**config.mk**
```make
export PLATFORM = asap7
export DESIGN_NAME = header_block_packer
export DESIGN_NICKNAME = d
export VERILOG_FILES = /design/src/rtl/header_block_packer.sv
export SDC_FILE = /design/constraint.sdc
export NUM_CORES = 2
export LEC_CHECK = 0
export BUFFER_PORTS_ARGS = -buffer_cell BUFx2_ASAP7_75t_R
export CAP_MARGIN = 30
export CELL_PAD_IN_SITES_DETAIL_PLACEMENT = 0
export CELL_PAD_IN_SITES_GLOBAL_PLACEMENT = 1
export CORE_MARGIN = 2
export CORE_UTILIZATION = 43
export CORNER = TC
export CTS_CLUSTER_SIZE = 16
export DETAILED_ROUTE_END_ITERATION = 7
export PLACE_DENSITY = 0.73
export SLEW_MARGIN = 20
export SYNTH_ARGS = -nofsm -noshare
export SYNTH_HDL_FRONTEND = slang
export SYNTH_SLANG_ARGS = --single-unit
```
**constraint.sdc**
```tcl
# times in ps, capacitances in fF
create_clock -name clk -period 5720 [get_ports clk]
set_input_delay 858 -clock clk [delete_from_list [all_inputs] [get_ports clk]]
set_output_delay 858 -clock clk [all_outputs]
set_load 3 [all_outputs]
```
**src/rtl/header_block_packer.sv**
```systemverilog
// Collects a block header as a stream of words, then emits one SHA-256 padded
// message block and holds it until the consumer acknowledges it.
module header_block_packer #(
    parameter int unsigned WORD_W    = 32,
    parameter int unsigned HDR_WORDS = 20,
    parameter int unsigned BLOCK_W   = 1024
) (
    input  logic               clk,
    input  logic               rst,
    input  logic [WORD_W-1:0]  in_word,
    input  logic               in_valid,
    input  logic               in_last,
    output logic               in_ready,
    output logic [BLOCK_W-1:0] block_out,
    output logic               block_valid,
    input  logic               block_ack,
    output logic [4:0]         word_count,
    output logic               err
);

    localparam int unsigned CNT_W  = 5;
    localparam int unsigned HDR_W  = WORD_W * HDR_WORDS;
    localparam int unsigned TAIL_W = BLOCK_W - HDR_W;

    localparam logic [CNT_W-1:0] LAST_IDX = CNT_W'(HDR_WORDS - 1);
    localparam logic [CNT_W-1:0] FULL_CNT = CNT_W'(HDR_WORDS);

    // Padding tail: the single '1' marker, zero fill, and the 64-bit bit-length.
    localparam logic [TAIL_W-1:0] TAIL = (TAIL_W'(1) << (TAIL_W - 1)) | TAIL_W'(HDR_W);

    typedef enum logic {
        COLLECT,
        FULL
    } state_t;

    state_t             state_q, state_d;
    logic [CNT_W-1:0]   cnt_q, cnt_d;
    logic [HDR_W-1:0]   hdr_q, hdr_d;
    logic [HDR_W-1:0]   hdr_ins;
    logic [BLOCK_W-1:0] blk_q, blk_d;
    logic               valid_q, valid_d;
    logic               err_q, err_d;
    logic               ready_q, ready_d;
    logic               accept;

    // State and output registers
    always_ff @(posedge clk or posedge rst) begin
        if (rst) begin
            state_q <= COLLECT;
            cnt_q   <= '0;
            hdr_q   <= '0;
            blk_q   <= '0;
            valid_q <= 1'b0;
            err_q   <= 1'b0;
            ready_q <= 1'b0;
        end else begin
            state_q <= state_d;
            cnt_q   <= cnt_d;
            hdr_q   <= hdr_d;
            blk_q   <= blk_d;
            valid_q <= valid_d;
            err_q   <= err_d;
            ready_q <= ready_d;
        end
    end

    // Next-state and next-output logic
    always_comb begin
        state_d = state_q;
        cnt_d   = cnt_q;
        hdr_d   = hdr_q;
        blk_d   = blk_q;
        valid_d = valid_q;
        err_d   = 1'b0;
        hdr_ins = hdr_q;
        accept  = in_valid && ready_q;

        // Header with the incoming word dropped into its slot, first word at the MSBs
        for (int unsigned i = 0; i < HDR_WORDS; i++) begin
            if (cnt_q == CNT_W'(i)) begin
                hdr_ins[HDR_W-1-WORD_W*i -: WORD_W] = in_word;
            end
        end

        case (state_q)
            COLLECT: begin
                if (accept) begin
                    if (cnt_q == LAST_IDX) begin
                        hdr_d   = hdr_ins;
                        blk_d   = {hdr_ins, TAIL};
                        valid_d = 1'b1;
                        cnt_d   = FULL_CNT;
                        err_d   = !in_last;
                        state_d = FULL;
                    end else if (in_last) begin
                        // Truncated header: drop it and resynchronise on the next word
                        hdr_d = '0;
                        cnt_d = '0;
                        err_d = 1'b1;
                    end else begin
                        hdr_d = hdr_ins;
                        cnt_d = cnt_q + CNT_W'(1);
                    end
                end
            end
            FULL: begin
                if (block_ack) begin
                    valid_d = 1'b0;
                    hdr_d   = '0;
                    cnt_d   = '0;
                    state_d = COLLECT;
                end
            end
        endcase

        ready_d = (state_d == COLLECT);
    end

    assign in_ready    = ready_q;
    assign block_out   = blk_q;
    assign block_valid = valid_q;
    assign word_count  = cnt_q;
    assign err         = err_q;

endmodule

```
==> results.json <==
{
  "status": "finished, final reports clean",
  "slew_headroom_pct": 15.5,
  "start_util_pct": 43.4,
  "worstSetupPathType": "in2reg",
  "internal_power_mw": 0.355,
  "yosysMostFrequentCell": "INVx1",
  "setup_viol": 0,
  "drive_gt1_share_pct": 23.6,
  "grt_overflow": 0,
  "pwr-share-comb_pct": 13.6,
  "max_cap_violations": 0,
  "path_max_fanout": 123,
  "coreArea_um2": 2090,
  "fp-row-count": 169,
  "syn_avg_cell_area_um2": 0.147,
  "synth_cell_types": 34,
  "irDropWorstVdd_mv": 0.340,
  "m2_length_um": 9380,
  "antenna_cells": 0,
  "clkLatencyLatePin_ps": 105,
  "htreeDepth": 3,
  "routed-via-count": 68200,
  "arrival_ps": 1362,
  "route.m4.wl_um": 4630,
  "yosys.area.top_type": "DFFASRHQNx1",
  "drtIter0Drc": 2225,
  "first_pass_iters": 5,
  "drc": 0,
  "ys_ff_latch": 1258,
  "skew_ps": 11.3,
  "crit_path_start_kind": "primary input",
  "power.switching_mw": 0.153,
  "die_width_um": 49.9,
  "cts.sinks": 1258,
  "postCtsSetupBuffers": 0,
  "syn_area_um2": 907,
  "track_usage_pct": 13.7,
  "pwr-share-seq_pct": 36.7,
  "end_kind": "flip-flop",
  "cts-resized-gates": 0,
  "post-route-min-period_ps": 1285,
  "rsz0062_at_grt": "false",
  "cp_data_required_time_ps": 5797,
  "m3_length_um": 14600,
  "die_y_um": 49.9,
  "setup_tns_ps": 0,
  "dpl.hpwl_um": 18500,
  "netlist_top_cells_count": "1,289 x INVx1, 1,258 x DFFASRHQNx1, 909 x BUFx2",
  "vias_per_cell": 8.40,
  "io_buffers": 687,
  "ios": 1069,
  "drt-wirelength-per-cell_um": 3.67,
  "cts_tree": "done",
  "ys.flop_type": "DFFASRHQNx1",
  "area_growth_pct": 13.3,
  "cts_root_buffer": "BUFx16f",
  "power_switching_share_pct": 30.0,
  "synth_area_leaders": "DFFASRHQNx1 53%, AO32x1 7.8%, BUFx2 7.3%, INVx1 6.2%, OA211x2 4.6%",
  "hold_violations": 0,
  "fin_nets": 7723,
  "max_freq_mhz": 778,
  "grt_first_pass_wirelength_um": 41200,
  "gp_congestion": 0.576,
  "cts-hold-fix-buffers": 0,
  "whs_path_depth": 1,
  "grt_max_degree": 202,
  "grt_pass1_vias": 56800,
  "final-max-slew-violation-count": 0,
  "fin_crit_sh_pct": 22.5,
  "powerDensity_nw_per_um2": 494,
  "die-area_um2": 2490,
  "clock_path_buffers": 3,
  "synth_top_area_share_pct": 52.6,
  "hp-class": "reg2reg",
  "numCtsBuffers": 88,
  "reg2reg_depth": 8,
  "routed_wl_um": 29800,
  "ys_async_sr_fraction_pct": 100,
  "yosys_warnings": 1,
  "clockPowerShare_pct": 49.7,
  "ys_seq_area_share_pct": 52.6,
  "power_mw": 0.508,
  "p_leak_nw": 826,
  "postSynthCellCount": 6156,
  "tightest_slew_ps": 270,
  "detail-route-antenna-nets": 0,
  "path_clk_slew_ps": 14,
  "r2r_setup_slack_ps": 4887
}
-- metal layers --
metal,global-route usage (%),vias up,part of all wire [%]
M1,-,22100,-
M2,30.1,38300,31
M3,27.8,6816,49
M4,6.18,938,16
M5,3.05,10,4.0
M6,0.118,0,0.11
M7,0,-,0
-- flip-flops by register name (all words and copies together) (netlist names) --
signal,flops
word_count,5
err,1
state_q,1
block_out,641
block_valid,1
hdr_q,608
in_ready,1
-- cell families (layout without fill, tap and decap cells) --
logic type             after synthesis  count (layout)  share of synthesized area, %
other                                2            1639                       0.00964
AOI/OAI and AO/OA                 1638            1638                          22.5
buffers and inverters             2300            2200                          14.5
DFF                               1258            1258                          52.6
and+or+nand+nor                    958             958                          10.4
-- layout by cell type, fill, tap and decap left out, types with 8 or more instances in the layout --
| cell | count |
|---|---|
| DFFASRHQNx1 | 1258 |
| AO31x2 | 16 |
| BUFx24 | 98 |
| OA31x2 | 128 |
| AO32x1 | 609 |
| NAND2x1 | 199 |
| OR5x1 | 228 |
| AO21x1 | 9 |
| TIEHIx1 | 1258 |
| AND2x2 | 261 |
| INVx1 | 1286 |
| OA21x2 | 129 |
| BUFx2 | 687 |
| OR4x1 | 167 |
| BUFx6f | 20 |
| OR3x1 | 70 |
| BUFx16f | 23 |
| BUFx3 | 63 |
| BUFx10 | 8 |
| TIELOx1 | 381 |
| OAI21x1 | 33 |
| OA211x2 | 357 |
| AOI21x1 | 355 |
-- final cells by class --
type / count / area (um2)
sequential: 1258 / 477
tap: 423 / 12.3
clock inverter: 3 / 0.365
timing repair buffer: 810 / 71.8
multi-input combinational: 2596 / 299
inverter: 1293 / 56.7
tie: 1639 / 71.7
clock buffer: 94 / 39.8
fill: 10700 / 1060
-- critical path, cell delays in order --
cell	delay [ps]
BUFx2	19
INVx1	19
AO31x2	76
AND2x2	50
BUFx3	71
BUFx10	63
BUFx24	60
AO32x1	42
-- final timing paths --
kind | start | end
setup / recovery | in_last | hdr_q[346]
hold / removal | block_out[383] | block_out[383]
setup reg to reg | word_count[4] | block_out[698]
hold reg to reg | block_out[383] | block_out[383]
max in group asynchronous | rst | block_out[436]
min in group asynchronous | rst | block_out[688]
-- power groups by stage --
stage / clock, mW / combinational, mW / sequential [mW]
3_3_place_gp: 0 / 0.0641 / 0.190
6_report: 0.253 / 0.0692 / 0.186
3_5_place_dp: 0 / 0.0647 / 0.191
2_1_floorplan: 0 / 0.0595 / 0.201
4_1_cts: 0.253 / 0.0648 / 0.187
5_1_grt: 0.261 / 0.0717 / 0.186
-- metrics by stage --
step | setup WS [ps] | instance area (um2) | utilization [%] | hold WS [ps] | instances
after floorplan | 1322 | 979 | - | 53.9 | 7793
after global placement | 4316 | 975 | 46.6 | 55.5 | 7979
after detailed placement | 4300 | 979 | 46.8 | 56.0 | 7992
after CTS | 4419 | 1020 | 48.7 | 56.4 | 8089
after global routing | 4446 | 1030 | 49.1 | 58.0 | 8116
final | 4435 | 1030 | 49.1 | 56.3 | 8116
Power figures use the tool's default switching activity.
